This design was run with a modified .lib file in place of the original IHP SG13G2 PDK's. Gate delays, capacitances and power were changed (see the excerpt below), so these are not the results of the original IHP SG13G2. The PDK's .lef, .gds and wire RC files are unchanged.

$ cat src/rtl/conv_fifo_scheduler_pkg.sv
// Shared constants for the convolution line-buffer scheduler: default widths and FSM encoding.
package conv_fifo_scheduler_pkg;

    localparam int unsigned DefDataWidth   = 32;
    localparam int unsigned DefBufferWidth = 4;
    localparam int unsigned DefBufferSize  = 16;
    localparam int unsigned DefFillThresh  = 9;
    localparam int unsigned DefCntWidth    = 16;

    localparam int unsigned StateWidth = 3;

    localparam logic [StateWidth-1:0] StIdle  = 3'd0;
    localparam logic [StateWidth-1:0] StFill  = 3'd1;
    localparam logic [StateWidth-1:0] StRun   = 3'd2;
    localparam logic [StateWidth-1:0] StDrain = 3'd3;
    localparam logic [StateWidth-1:0] StDone  = 3'd4;

    // States in which upstream words may be accepted.
    function automatic logic is_streaming(input logic [StateWidth-1:0] st);
        return (st == StFill) || (st == StRun);
    endfunction

endpackage

$ cat src/rtl/conv_fifo_scheduler.sv
// Push/pop sequencer for one line-buffer FIFO: fills to a window depth, streams, drains per frame.
module conv_fifo_scheduler
    import conv_fifo_scheduler_pkg::*;
#(
    parameter int unsigned DataWidth   = DefDataWidth,
    parameter int unsigned BufferWidth = DefBufferWidth,
    parameter int unsigned BufferSize  = DefBufferSize,
    parameter int unsigned FillThresh  = DefFillThresh,
    parameter int unsigned CntWidth    = DefCntWidth
) (
    input  logic                 clk,
    input  logic                 aclr_n,
    input  logic                 Start,
    input  logic [CntWidth-1:0]  FrameLen,
    input  logic                 In_Valid,
    input  logic [DataWidth-1:0] In_Data,
    output logic                 In_Ready,
    output logic                 Fifo_Push,
    output logic [DataWidth-1:0] Fifo_DataIn,
    output logic                 Fifo_Pop,
    input  logic                 Fifo_Full,
    input  logic [DataWidth-1:0] Fifo_DataOut,
    output logic                 Out_Valid,
    output logic [DataWidth-1:0] Out_Data,
    input  logic                 Out_Ready,
    output logic                 Busy,
    output logic                 Done,
    output logic                 Err
);

    localparam int unsigned OccWidth = BufferWidth + 1;

    localparam logic [OccWidth-1:0] OccFull   = OccWidth'(BufferSize);
    localparam logic [OccWidth-1:0] OccThresh = OccWidth'(FillThresh);
    localparam logic [OccWidth-1:0] OccOne    = OccWidth'(1);
    localparam logic [CntWidth-1:0] CntOne    = CntWidth'(1);

    logic [StateWidth-1:0] state_q, state_d;
    logic [OccWidth-1:0]   occ_q, occ_d;
    logic [CntWidth-1:0]   in_cnt_q, in_cnt_d;
    logic [CntWidth-1:0]   out_cnt_q, out_cnt_d;
    logic [CntWidth-1:0]   frame_len_q, frame_len_d;
    logic                  pend_q, pend_d;
    logic                  out_valid_q, out_valid_d;
    logic [DataWidth-1:0]  out_data_q, out_data_d;
    logic                  err_q, err_d;

    logic                  in_ready;
    logic                  push;
    logic                  pop;
    logic                  pop_gate;
    logic                  slot_free;
    logic                  load;
    logic                  deliver;
    logic                  in_done;
    logic [CntWidth-1:0]   in_cnt_next;
    logic [CntWidth-1:0]   out_cnt_next;

    // Handshake and FIFO control
    always_comb begin
        in_done   = (in_cnt_q == frame_len_q);
        in_ready  = is_streaming(state_q) && (occ_q < OccFull) && (in_cnt_q < frame_len_q);
        push      = In_Valid && in_ready;
        slot_free = !out_valid_q || Out_Ready;
        deliver   = out_valid_q && Out_Ready;

        pop_gate = 1'b0;
        case (state_q)
            StRun:   pop_gate = (occ_q >= OccThresh) || in_done;
            StDrain: pop_gate = 1'b1;
            default: pop_gate = 1'b0;
        endcase
        pop = slot_free && (occ_q != '0) && pop_gate;

        // The FIFO read port holds its word between pops, so a popped word that cannot
        // enter the output register yet simply waits there.
        load = pend_q && slot_free;

        occ_d = occ_q;
        case ({push, pop})
            2'b10:   occ_d = occ_q + OccOne;
            2'b01:   occ_d = occ_q - OccOne;
            default: occ_d = occ_q;
        endcase

        in_cnt_next  = push ? (in_cnt_q + CntOne) : in_cnt_q;
        out_cnt_next = deliver ? (out_cnt_q + CntOne) : out_cnt_q;
    end

    // Output register
    always_comb begin
        pend_d      = pop || (pend_q && !load);
        out_valid_d = out_valid_q;
        out_data_d  = out_data_q;
        if (load) begin
            out_valid_d = 1'b1;
            out_data_d  = Fifo_DataOut;
        end else if (Out_Ready) begin
            out_valid_d = 1'b0;
        end
        err_d = err_q || (Fifo_Full && (occ_q < OccFull));
    end

    // Frame sequencing
    always_comb begin
        state_d     = state_q;
        frame_len_d = frame_len_q;
        in_cnt_d    = in_cnt_next;
        out_cnt_d   = out_cnt_next;
        case (state_q)
            StIdle: begin
                if (Start) begin
                    frame_len_d = FrameLen;
                    in_cnt_d    = '0;
                    out_cnt_d   = '0;
                    state_d     = (FrameLen == '0) ? StDone : StFill;
                end
            end
            StFill: begin
                if ((occ_d >= OccThresh) || (in_cnt_next == frame_len_q)) begin
                    state_d = StRun;
                end
            end
            StRun: begin
                if (in_done) begin
                    state_d = StDrain;
                end
            end
            StDrain: begin
                if (out_cnt_next == frame_len_q) begin
                    state_d = StDone;
                end
            end
            StDone: begin
                state_d = StIdle;
            end
            default: begin
                state_d = StIdle;
            end
        endcase
    end

    always_ff @(posedge clk or negedge aclr_n) begin
        if (!aclr_n) begin
            state_q     <= StIdle;
            occ_q       <= '0;
            in_cnt_q    <= '0;
            out_cnt_q   <= '0;
            frame_len_q <= '0;
            pend_q      <= 1'b0;
            out_valid_q <= 1'b0;
            out_data_q  <= '0;
            err_q       <= 1'b0;
        end else begin
            state_q     <= state_d;
            occ_q       <= occ_d;
            in_cnt_q    <= in_cnt_d;
            out_cnt_q   <= out_cnt_d;
            frame_len_q <= frame_len_d;
            pend_q      <= pend_d;
            out_valid_q <= out_valid_d;
            out_data_q  <= out_data_d;
            err_q       <= err_d;
        end
    end

    assign In_Ready    = in_ready;
    assign Fifo_Push   = push;
    assign Fifo_DataIn = In_Data;
    assign Fifo_Pop    = pop;
    assign Out_Valid   = out_valid_q;
    assign Out_Data    = out_data_q;
    assign Busy        = (state_q != StIdle);
    assign Done        = (state_q == StDone);
    assign Err         = err_q;

endmodule

$ cat config.mk
export PLATFORM = ihp-sg13g2
export DESIGN_NAME = conv_fifo_scheduler
export DESIGN_NICKNAME = d
export VERILOG_FILES = /design/src/rtl/conv_fifo_scheduler_pkg.sv /design/src/rtl/conv_fifo_scheduler.sv
export SDC_FILE = /design/constraint.sdc
export NUM_CORES = 1
export LEC_CHECK = 0
export ABC_CLOCK_PERIOD_IN_PS = 1950
export BUFFER_PORTS_ARGS = -buffer_cell sg13g2_buf_2
export CAP_MARGIN = 20
export CORE_MARGIN = 17
export CORE_UTILIZATION = 55
export DETAILED_ROUTE_END_ITERATION = 6
export LIB_FILES = /design/modified/sg13g2_stdcell_typ_1p20V_25C.lib
export PLACE_DENSITY = 0.82
export SETUP_SLACK_MARGIN = 0.02
export SLEW_MARGIN = 20
export SYNTH_ARGS = -nofsm -noshare
export SYNTH_HDL_FRONTEND = slang
export SYNTH_SLANG_ARGS = --single-unit
$ cat constraint.sdc
create_clock -name clk -period 1.95 [get_ports clk]
set_input_delay 0.2925 -clock clk [delete_from_list [all_inputs] [get_ports clk]]
set_output_delay 0.2925 -clock clk [all_outputs]
set_load 0.005 [all_outputs]
$ cat ihp-sg13g2_excerpts/config.mk
# Some lines of ihp-sg13g2/config.mk
# The design's config.mk overrides what is set with ?=.
export DONT_USE_CELLS += \
sg13g2_lgcp_1 \
sg13g2_sighold \
sg13g2_slgcp_1 \
sg13g2_dfrbp_2
export IO_PLACER_V ?= Metal2
export IO_PLACER_H ?= Metal3
export CORE_MARGIN ?= 17.5
export PLACE_DENSITY ?= 0.65
export MIN_ROUTING_LAYER    ?= Metal2
export MAX_ROUTING_LAYER    ?= Metal5
$ cat ihp-sg13g2_excerpts/tech.lef
# Some lines of ihp-sg13g2/lef/sg13g2_tech.lef
LAYER Metal2
  TYPE ROUTING ;
  DIRECTION VERTICAL ;
  PITCH 0.48 ;
  WIDTH 0.20 ;
END Metal2
LAYER Metal3
  TYPE ROUTING ;
  DIRECTION HORIZONTAL ;
  PITCH 0.42 ;
  WIDTH 0.20 ;
END Metal3
LAYER Metal4
  TYPE ROUTING ;
  DIRECTION VERTICAL ;
  PITCH 0.48 ;
  WIDTH 0.20 ;
END Metal4
LAYER Metal5
  TYPE ROUTING ;
  DIRECTION HORIZONTAL ;
  PITCH 0.42 ;
  WIDTH 0.20 ;
END Metal5
# Some lines of ihp-sg13g2/lef/sg13g2_stdcell.lef
SITE CoreSite
  CLASS CORE ;
  SIZE 0.48 BY 3.78 ;
END CoreSite
$ cat ihp-sg13g2_excerpts/setRC.tcl
# Some lines of ihp-sg13g2/setRC.tcl
# Resistance in kohm and capacitance in pF, per um of wire. Final timing uses extracted values instead.
set_layer_rc -layer Metal2 -resistance 2.53519E-03 -capacitance 1.69121E-04
set_layer_rc -layer Metal3 -resistance 1.54329E-03 -capacitance 1.82832E-04
set_layer_rc -layer Metal4 -resistance 6.31424E-04 -capacitance 1.66454E-04
set_layer_rc -layer Metal5 -resistance 6.84051E-04 -capacitance 8.57431E-05
set_wire_rc -signal -resistance 2.07259E-03 -capacitance 1.73072E-04
set_wire_rc -clock -resistance 2.48603E-03 -capacitance 1.44812E-04
$ cat ihp-sg13g2_excerpts/modified/cells.lib
/* modified .lib (not the original values) */
/* An excerpt, not the whole library; the values are the modified ones that the flow read. Cells:
   for some kinds of gate, the type with the most total area after synthesis. Some cells of the
   worst setup path after synthesis are included. Delay tables are given for some arcs of that path,
   cut to the rows and columns near its slews and loads. Of an arc's conditions, only those that set
   its delay on the path are kept. The other tables are samples, cut to their first index points.
   Other cells, attributes and tables are omitted. */
/* /design/modified/sg13g2_stdcell_typ_1p20V_25C.lib (modified) */
library (sg13g2_stdcell_typ_1p20V_25C) {
  delay_model : table_lookup;
  capacitive_load_unit (1,pf);
  leakage_power_unit : "1pW";
  time_unit : "1ns";
  voltage_unit : "1V";
  nom_voltage : 1.2;
  power_lut_template (POWER_7x7ds1) {
    variable_1 : input_transition_time;
    variable_2 : total_output_net_capacitance;
  }
  lu_table_template (TIMING_DELAY_7x7ds1) {
    variable_1 : input_net_transition;
    variable_2 : total_output_net_capacitance;
  }
  power_lut_template (passive_POWER_7x1ds1) {
    variable_1 : input_transition_time;
  }
  cell (sg13g2_a21oi_1) {
    area : 9.072;
    cell_leakage_power : 113.332;
    pin (Y) {
      direction : "output";
      function : "!((A1*A2)+B1)";
    }
    pin (A1) {
      direction : "input";
      capacitance : 0.00373726;
    }
    pin (A2) {
      direction : "input";
      capacitance : 0.00378137;
    }
    pin (B1) {
      direction : "input";
      capacitance : 0.00356908;
    }
  }
  cell (sg13g2_a21oi_2) {
    area : 14.5152;
    pin (Y) {
      direction : "output";
      function : "!((A1*A2)+B1)";
      timing () {
        related_pin : "A2";
        timing_sense : negative_unate;
        timing_type : combinational;
        cell_fall (TIMING_DELAY_7x7ds1) {
          index_1 ("0.0186, 0.0966, 0.174");
          index_2 ("0.001, 0.0468");
          values ( \
            "0.0447976, 0.151718", \
            "0.0755706, 0.192843", \
            "0.0953003, 0.228338" \
          );
        }
      }
    }
    pin (A1) {
      direction : "input";
      capacitance : 0.00720817;
    }
    pin (A2) {
      direction : "input";
      capacitance : 0.00753955;
    }
    pin (B1) {
      direction : "input";
      capacitance : 0.00699374;
    }
  }
  cell (sg13g2_a221oi_1) {
    area : 14.5152;
    pin (Y) {
      direction : "output";
      function : "!((A1*A2)+(B1*B2)+C1)";
      timing () {
        related_pin : "C1";
        timing_sense : negative_unate;
        timing_type : combinational;
        when : "(!A1 * !A2 * B1 * !B2)";
        cell_rise (TIMING_DELAY_7x7ds1) {
          index_1 ("0.0186, 0.0966, 0.174");
          index_2 ("0.001, 0.0234, 0.039");
          values ( \
            "0.0669189, 0.250674, 0.375867", \
            "0.0981567, 0.286198, 0.411939", \
            "0.120221, 0.321472, 0.447085" \
          );
        }
      }
    }
    pin (A1) {
      direction : "input";
      capacitance : 0.00367852;
    }
    pin (A2) {
      direction : "input";
      capacitance : 0.00372306;
    }
    pin (B1) {
      direction : "input";
      capacitance : 0.00362642;
    }
    pin (B2) {
      direction : "input";
      capacitance : 0.00374553;
    }
    pin (C1) {
      direction : "input";
      capacitance : 0.00354132;
    }
  }
  cell (sg13g2_and4_1) {
    area : 14.5152;
    cell_leakage_power : 306.856;
    pin (X) {
      direction : "output";
      function : "(A*B*C*D)";
      timing () {
        related_pin : "A";
        timing_sense : positive_unate;
        timing_type : combinational;
        cell_rise (TIMING_DELAY_7x7ds1) {
          index_1 ("0.0186, 0.0966, 0.174");
          index_2 ("0.001, 0.0234, 0.039");
          values ( \
            "0.0876129, 0.15142, 0.186508", \
            "0.110772, 0.175108, 0.210133", \
            "0.129687, 0.194729, 0.229987" \
          );
        }
      }
    }
    pin (A) {
      direction : "input";
      capacitance : 0.00239347;
    }
    pin (B) {
      direction : "input";
      capacitance : 0.00252075;
    }
    pin (C) {
      direction : "input";
      capacitance : 0.0025161;
    }
    pin (D) {
      direction : "input";
      capacitance : 0.00252414;
    }
  }
  cell (sg13g2_buf_1) {
    area : 7.2576;
    cell_leakage_power : 116.936;
    pin (X) {
      direction : "output";
      function : "A";
      internal_power () {
        related_pin : "A";
        rise_power (POWER_7x7ds1) {
          index_1 ("0.0186, 0.0966");
          index_2 ("0.001, 0.0234");
          values ( \
            "0.00548584, 0.00587944", \
            "0.00522533, 0.00554795" \
          );
        }
      }
    }
    pin (A) {
      direction : "input";
      capacitance : 0.00255763;
    }
  }
  cell (sg13g2_buf_4) {
    area : 14.5152;
    pin (X) {
      direction : "output";
      function : "A";
      timing () {
        related_pin : "A";
        timing_sense : positive_unate;
        timing_type : combinational;
        cell_fall (TIMING_DELAY_7x7ds1) {
          index_1 ("0.0186, 0.0966");
          index_2 ("0.001, 0.0936");
          values ( \
            "0.0449601, 0.0911851", \
            "0.0718885, 0.11884" \
          );
        }
      }
    }
    pin (A) {
      direction : "input";
      capacitance : 0.00418343;
    }
  }
  cell (sg13g2_dfrbpq_1) {
    area : 48.9888;
    cell_leakage_power : 556.462;
    pin (Q) {
      direction : "output";
      function : "IQ";
      timing () {
        related_pin : "CLK";
        timing_sense : non_unate;
        timing_type : rising_edge;
        cell_rise (TIMING_DELAY_7x7ds1) {
          index_1 ("0.0186, 0.0966");
          index_2 ("0.001, 0.0234");
          values ( \
            "0.132865, 0.188323", \
            "0.164801, 0.220747" \
          );
        }
      }
    }
    pin (CLK) {
      direction : "input";
      capacitance : 0.00412682;
      internal_power () {
        rise_power (passive_POWER_7x1ds1) {
          index_1 ("0.0186, 0.0966");
          values ( \
            "0.00883744, 0.0085284" \
          );
        }
      }
    }
    pin (D) {
      direction : "input";
      capacitance : 0.00211523;
    }
    pin (RESET_B) {
      direction : "input";
      capacitance : 0.00757912;
    }
    ff (IQ,IQN) {
      clear : "RESET_B'";
      clocked_on : "CLK";
      next_state : "D";
    }
  }
  cell (sg13g2_inv_1) {
    area : 5.4432;
    cell_leakage_power : 78.124;
    pin (Y) {
      direction : "output";
      function : "!(A)";
      timing () {
        related_pin : "A";
        timing_sense : negative_unate;
        timing_type : combinational;
        cell_rise (TIMING_DELAY_7x7ds1) {
          index_1 ("0.0186, 0.0966");
          index_2 ("0.001, 0.0234");
          values ( \
            "0.0273511, 0.112913", \
            "0.0529784, 0.169414" \
          );
        }
      }
    }
    pin (A) {
      direction : "input";
      capacitance : 0.00387106;
    }
  }
  cell (sg13g2_mux2_1) {
    area : 18.144;
    cell_leakage_power : 330.094;
    pin (X) {
      direction : "output";
      function : "(!S*A0)+(S*A1)";
      timing () {
        related_pin : "A0";
        timing_sense : positive_unate;
        timing_type : combinational;
        cell_rise (TIMING_DELAY_7x7ds1) {
          index_1 ("0.0186, 0.0966");
          index_2 ("0.001, 0.0234");
          values ( \
            "0.0894269, 0.169364", \
            "0.129626, 0.209939" \
          );
        }
      }
      internal_power () {
        related_pin : "S";
        rise_power (POWER_7x7ds1) {
          index_1 ("0.0186, 0.0966");
          index_2 ("0.001, 0.0234");
          values ( \
            "0.00653527, 0.00680931", \
            "0.00646951, 0.00672965" \
          );
        }
      }
    }
    pin (A0) {
      direction : "input";
      capacitance : 0.00350349;
    }
    pin (A1) {
      direction : "input";
      capacitance : 0.00363461;
    }
    pin (S) {
      direction : "input";
      capacitance : 0.00636339;
    }
  }
  cell (sg13g2_nand2_1) {
    area : 7.2576;
    cell_leakage_power : 111.306;
    pin (Y) {
      direction : "output";
      function : "!(A*B)";
    }
    pin (A) {
      direction : "input";
      capacitance : 0.00331882;
    }
    pin (B) {
      direction : "input";
      capacitance : 0.00342484;
    }
  }
  cell (sg13g2_nand2b_2) {
    area : 14.5152;
    pin (Y) {
      direction : "output";
      function : "!(!A_N*B)";
      timing () {
        related_pin : "A_N";
        timing_sense : positive_unate;
        timing_type : combinational;
        cell_rise (TIMING_DELAY_7x7ds1) {
          index_1 ("0.0186, 0.0966");
          index_2 ("0.001, 0.0468, 0.078");
          values ( \
            "0.0556783, 0.111709, 0.147411", \
            "0.0879975, 0.144543, 0.180263" \
          );
        }
      }
    }
    pin (A_N) {
      direction : "input";
      capacitance : 0.00252963;
    }
    pin (B) {
      direction : "input";
      capacitance : 0.00645801;
    }
  }
  cell (sg13g2_nor2_1) {
    area : 7.2576;
    cell_leakage_power : 90.3866;
    pin (Y) {
      direction : "output";
      function : "!(A+B)";
    }
    pin (A) {
      direction : "input";
      capacitance : 0.00425695;
    }
    pin (B) {
      direction : "input";
      capacitance : 0.00408668;
    }
  }
  cell (sg13g2_nor4_2) {
    area : 21.7728;
    pin (Y) {
      direction : "output";
      function : "!(A+B+C+D)";
      timing () {
        related_pin : "C";
        timing_sense : negative_unate;
        timing_type : combinational;
        cell_rise (TIMING_DELAY_7x7ds1) {
          index_1 ("0.0186, 0.0966");
          index_2 ("0.001, 0.0468");
          values ( \
            "0.0905747, 0.362841", \
            "0.114013, 0.388703" \
          );
        }
      }
    }
    pin (A) {
      direction : "input";
      capacitance : 0.00806243;
    }
    pin (B) {
      direction : "input";
      capacitance : 0.00800402;
    }
    pin (C) {
      direction : "input";
      capacitance : 0.00794088;
    }
    pin (D) {
      direction : "input";
      capacitance : 0.00774756;
    }
  }
  cell (sg13g2_o21ai_1) {
    area : 9.072;
    cell_leakage_power : 183.628;
    pin (Y) {
      direction : "output";
      function : "!((A1+A2)*B1)";
      timing () {
        related_pin : "A1";
        timing_sense : negative_unate;
        timing_type : combinational;
        cell_fall (TIMING_DELAY_7x7ds1) {
          index_1 ("0.174, 0.3294, 0.6408");
          index_2 ("0.001, 0.0234, 0.039");
          values ( \
            "0.0853917, 0.195983, 0.26035", \
            "0.105896, 0.241822, 0.313453", \
            "0.130712, 0.312035, 0.398876" \
          );
        }
      }
    }
    pin (A1) {
      direction : "input";
      capacitance : 0.00495618;
    }
    pin (A2) {
      direction : "input";
      capacitance : 0.00491068;
    }
    pin (B1) {
      direction : "input";
      capacitance : 0.00471816;
    }
  }
  cell (sg13g2_or2_1) {
    area : 9.072;
    cell_leakage_power : 152.81;
    pin (X) {
      direction : "output";
      function : "(A+B)";
      timing () {
        related_pin : "A";
        timing_sense : positive_unate;
        timing_type : combinational;
        cell_rise (TIMING_DELAY_7x7ds1) {
          index_1 ("0.0186, 0.0966");
          index_2 ("0.001, 0.0234");
          values ( \
            "0.042275, 0.0917557", \
            "0.0701478, 0.120021" \
          );
        }
      }
    }
    pin (A) {
      direction : "input";
      capacitance : 0.00251812;
    }
    pin (B) {
      direction : "input";
      capacitance : 0.00234306;
    }
  }
  cell (sg13g2_xnor2_1) {
    area : 14.5152;
    cell_leakage_power : 362.267;
    pin (Y) {
      direction : "output";
      function : "!(A^B)";
      timing () {
        related_pin : "A";
        timing_sense : non_unate;
        timing_type : combinational;
        cell_rise (TIMING_DELAY_7x7ds1) {
          index_1 ("0.0186, 0.0966, 0.174");
          index_2 ("0.001, 0.0234, 0.039");
          values ( \
            "0.0375333, 0.128626, 0.190679", \
            "0.0565371, 0.150822, 0.213127", \
            "0.0683426, 0.169993, 0.232836" \
          );
        }
      }
    }
    pin (A) {
      direction : "input";
      capacitance : 0.00758942;
    }
    pin (B) {
      direction : "input";
      capacitance : 0.00686922;
    }
  }
}
Results with the modified .lib:
* The excerpt's cells in the synthesized netlist
** Instances and area
- dfrbpq_1 :: count 91, area of all instances 4458.0 µm²
- mux2_1 :: count 44, area of all instances 798.3 µm²
- buf_1 :: count 65, area of all instances 471.7 µm²
- xnor2_1 :: count 32, area of all instances 464.5 µm²
- nor2_1 :: count 51, area of all instances 370.1 µm²
- nand2_1 :: count 45, area of all instances 326.6 µm²
- o21ai_1 :: count 28, area of all instances 254.0 µm²
- a21oi_1 :: count 24, area of all instances 217.7 µm²
- a221oi_1 :: count 14, area of all instances 203.2 µm²
- and4_1 :: count 13, area of all instances 188.7 µm²
- inv_1 :: count 27, area of all instances 147.0 µm²
- buf_4 :: count 8, area of all instances 116.1 µm²
- nor4_2 :: count 2, area of all instances 43.5 µm²
- or2_1 :: count 4, area of all instances 36.3 µm²
- a21oi_2 :: count 1, area of all instances 14.5 µm²
- nand2b_2 :: count 1, area of all instances 14.5 µm²
- types not in the excerpt (22) :: count 191, area of all instances 2225.9 µm²
- total :: count 641, area of all instances 10350.8 µm²

* Cell delays on the worst setup path before layout
No wires, ideal clock.
** Launch
- Kind :: register to register
- Clock arrival at the launching flip-flop :: 0.0000 ns
** Arcs
- dfrbpq_1 :: pins CLK to Q, edge in and out rise to rise, slew at the input 0.0000 ns, load 0.0196 pF, arc delay 0.1712 ns
- buf_16 :: pins A to X, edge in and out rise to rise, slew at the input 0.0752 ns, load 0.0337 pF, arc delay 0.0647 ns
- nand2b_2 :: pins A_N to Y, edge in and out rise to rise, slew at the input 0.0180 ns, load 0.0147 pF, arc delay 0.0722 ns
- a21oi_2 :: pins A2 to Y, edge in and out rise to fall, slew at the input 0.0389 ns, load 0.0034 pF, arc delay 0.0586 ns
- a221oi_1 :: pins C1 to Y, edge in and out fall to rise, slew at the input 0.0357 ns, load 0.0093 pF, arc delay 0.1423 ns
- o21ai_1 :: pins A1 to Y, edge in and out rise to fall, slew at the input 0.2027 ns, load 0.0040 pF, arc delay 0.1046 ns
- buf_4 :: pins A to X, edge in and out fall to fall, slew at the input 0.0633 ns, load 0.0360 pF, arc delay 0.0780 ns
- nor4_2 :: pins C to Y, edge in and out fall to rise, slew at the input 0.0310 ns, load 0.0146 pF, arc delay 0.1750 ns
- nand3_1 :: pins C to Y, edge in and out rise to fall, slew at the input 0.1828 ns, load 0.0146 pF, arc delay 0.1584 ns
- a21o_1 :: pins B1 to X, edge in and out fall to fall, slew at the input 0.1242 ns, load 0.0037 pF, arc delay 0.1526 ns
- a221oi_1 :: pins B2 to Y, edge in and out fall to rise, slew at the input 0.0344 ns, load 0.0062 pF, arc delay 0.1753 ns
- nand4_1 :: pins D to Y, edge in and out rise to fall, slew at the input 0.1610 ns, load 0.0037 pF, arc delay 0.1194 ns
- a221oi_1 :: pins B2 to Y, edge in and out fall to rise, slew at the input 0.0724 ns, load 0.0021 pF, arc delay 0.1508 ns
** End of the path
- Arrival :: 1.6232 ns
- Data required time :: 1.8272 ns
- Slack :: 0.2040 ns

Results with the modified .lib:
==> flow_summary_export.csv <==
group,metric,value,unit
detailed_routing,via_count,5060,
clock_network,ctsHoldBuffers,0,
flow_run,maxCapViolCount,0,
worst_setup_path,critPathCaptureType,"flop",
sta,fin_skew,2.37,ps
power_and_ir_drop,powerDensity,608,nW/µm²
clock_network,htree_levels,4,
synth,synth-seq-cells,91,
global_route,grt_overflow_total,0,
synth,ys_seq_area_share,43.1,%
synth,synth_area,10400,µm²
sta,finalSetupViolCount,0,
hold_path,worst_hold_startpoint,"FrameLen[7]",
clock_network,clk_pin_slew,30,ps
floorplan,rows,35,
run_status,status,"finished with violations",
cells_and_area,nNetsFinal,835,
clock_network,numCtsBuffers,17,
floorplan,die_h,171,µm
floorplan,dieArea,29300,µm²
global_route,antenna_found_initial,0,
hold_path,hold_path_end,"frame_len_q[7]",
synth,synthesis.nets,727,
floorplan,initial_core_util,57.2,%
global_route,track_usage,9.68,%
cells_and_area,fin_cells,752,
sta,hold_viol,0,
cells_and_area,layout-drive-gt1-share,20.7,%
clock_network,clockRootBuffer,"buf_4",
sta,worst_pin_slew,321,ps
floorplan,io-pin-count,157,
floorplan,die_w,171,µm
placed_design,post-dp-hpwl,16.9,mm
power_and_ir_drop,leakage,0.700,µW
detailed_routing,drc,0,
worst_setup_path,cp.arrival,2030,ps
clock_network,clkSinkCount,91,
synth,synth.distinct_cells,38,
hold_path,hold_path_class,"in2reg",
placed_design,place_congestion,0.503,
power_and_ir_drop,power.total,6990,µW
worst_setup_path,required,2080,ps
worst_setup_path,critPathLaunchType,"flop",
cells_and_area,syn2layout_area_growth,11.1,%
sta,period_needed,1900,ps
floorplan,core-area,18100,µm²
detailed_routing,dr.pass1.iters,5,
detailed_routing,via_per_inst,6.73,
worst_setup_path,rr_worst_depth,13,
global_route,grt_max_degree,17,
run_status,violations,"fanout limit",
power_and_ir_drop,irDropWorstVdd,6860,µV
sta,slew_violations,0,
clock_network,cts_tree,"done",
synth,yosys_warnings,1,
detailed_routing,ant_nets,0,
synth,synthFlopType,"dfrbpq_1",
sta,min_period_over_period,97.3,%
placed_design,port_buffers,92,
synth,synthCells,641,
clock_network,cts_buffer_depth,2,
clock_network,insertion_delay,240,ps
placed_design,dp.cells,720,
worst_setup_path,rrSetupSlack,50,ps
detailed_routing,drt_iter0_drc,353,
sta,relSlewSlack,87.2,%
sta,max_freq,527,MHz
worst_setup_path,max_stage_delay,210,ps
sta,tns,0,ps
sta,drv_fanout,1,
worst_setup_path,path_class,"reg2reg",
worst_setup_path,crit_slowest_cell,"dfrbpq_1",
floorplan,taps,0,
worst_setup_path,crit_chain,"nand4_1, buf_1, nor4_2, buf_2, xor2_1, a21oi_1, o21ai_1, nand4_1, buf_2, nor4_1, nand2b_1, and2_1, a221oi_1",
hold_path,hold_depth,3,
synth,syn_avg_cell_area,16.1,µm²
detailed_routing,routed_wl,21.3,mm
worst_setup_path,worst-path-max-fanout,5,
sta,rsz0062_at_grt,"yes",
detailed_routing,wl_per_cell,28.4,µm
cells_and_area,n_antenna_cell,0,
worst_setup_path,timing.rr.end,"state_q[1]",
global_route,grt_pass1_wl,32.8,mm
global_route,grt_pass1_vias,4922,
worst_setup_path,r2r_start,"out_cnt_q[1]",
==> cell families after synthesis <==
logic type	Yosys count	synth area share, %
buffers and inverters	123	10.6
AO/OA/AOI/OAI	83	8.48
AND/OR/NAND/NOR	237	21.3
flip-flops	91	43.1
multiplexers	44	7.71
XOR/XNOR	63	8.83
==> layout by cell type (no fill, tap or decap), types with 2 or more instances in the layout <==
| master | instances |
|---|---|
| a21o_1 | 6 |
| a21oi_1 | 22 |
| a21oi_2 | 3 |
| a221oi_1 | 14 |
| a22oi_1 | 9 |
| and2_1 | 10 |
| and3_1 | 8 |
| and4_1 | 13 |
| buf_1 | 78 |
| buf_2 | 104 |
| buf_4 | 6 |
| buf_8 | 16 |
| dfrbpq_1 | 84 |
| dfrbpq_2 | 7 |
| inv_1 | 24 |
| inv_2 | 3 |
| inv_4 | 2 |
| mux2_1 | 44 |
| nand2_1 | 45 |
| nand2b_1 | 15 |
| nand3_1 | 15 |
| nand3b_1 | 3 |
| nand4_1 | 18 |
| nor2_1 | 51 |
| nor2b_1 | 9 |
| nor2b_2 | 3 |
| nor3_1 | 16 |
| nor3_2 | 3 |
| nor4_1 | 14 |
| nor4_2 | 5 |
| o21ai_1 | 28 |
| or2_1 | 4 |
| or3_1 | 2 |
| xnor2_1 | 32 |
| xor2_1 | 31 |
==> what timing repair did <==
| item | 4_1_cts | 5_1_grt |
|---|---|---|
| gates resized for setup | 0 | 22 |
| setup endpoints to repair | 3 | 3 |
| pin swaps | 1 | 15 |
| setup buffers | 1 | 9 |
==> layer usage <==
layer   global-route usage (%)  wire length, µm  vias to the layer above
Metal3                    14.1             8880                      264
Metal2                    25.3            10900                     2344
Metal5                       0               61                        -
Metal4                   0.649             1470                        9
Metal1                       -                -                     2443
==> area by class of cell <==
type / count / area (µm²)
inverters: 30 / 192
multi-input cells: 427 / 4860
clock buffers: 22 / 464
repair buffers: 182 / 1510
flip-flops and latches: 91 / 4470
fillers: 878 / 6600
==> worst max-delay path, delay by kind of cell (launching register included) <==
kind                   cells  cell delay, ps
AO/OA/AOI/OAI              3             360
XOR/XNOR                   1             120
AND/OR/NAND/NOR            6             770
buffers and inverters      3             320
flip-flops                 1             210
==> synthesized netlist by cell type (3+ instances only) <==
cell,count,area share (%)
dfrbpq_1,91,43
buf_1,65,4.6
nor2_1,51,3.6
nand2_1,45,3.2
mux2_1,44,7.7
xnor2_1,32,4.5
xor2_1,31,4.3
o21ai_1,28,2.5
inv_1,27,1.4
a21oi_1,24,2.1
nand4_1,18,1.9
nor3_1,18,1.6
nor4_1,17,1.8
nand2b_1,15,1.3
nand3_1,15,1.3
a221oi_1,14,2.0
and4_1,13,1.8
buf_2,12,1.1
and2_1,11,0.96
nor2b_1,10,0.88
a22oi_1,9,0.94
and3_1,8,0.98
buf_4,8,1.1
buf_8,7,1.6
a21o_1,6,0.74
or2_1,4,0.35
nand3b_1,3,0.37
==> through the flow <==
stage	utilization [%]	instance area, µm²	worst slack [ps]	hold slack, ps
2_1_floorplan	-	10400	204	253
3_3_place_gp	60.0	10900	2.66	256
3_5_place_dp	60.0	10900	-85.0	259
4_1_cts	62.6	11300	54.4	187
5_1_grt	63.5	11500	-19.5	185
6_report	63.5	11500	52.5	202
==> worst max path at each step <==
stage	from	to	slack, ps	depth (start not counted)
2_1_floorplan	frame_len_q[12]	state_q[1]	200	12
3_3_place_gp	frame_len_q[2]	state_q[0]	3	11
3_5_place_dp	frame_len_q[2]	state_q[0]	-80	11
4_1_cts	frame_len_q[2]	Fifo_Push	50	9
5_1_grt	in_cnt_q[1]	state_q[1]	-20	12
6_report	out_cnt_q[1]	state_q[1]	50	13
==> report_power, final <==
group | switching (µW) | total (µW) | internal (µW)
Clock | 583 | 1260 | 680
Combinational | 1490 | 2500 | 1010
Sequential | 461 | 3220 | 2760
==> registers in the layout, indices dropped and copies added, names as in the netlist <==
name	count
Out_Valid	1
occ_q	5
Out_Data	32
Err	1
state_q	3
out_cnt_q	16
in_cnt_q	16
frame_len_q	16
pend_q	1
(Power assumes the default switching activity.)
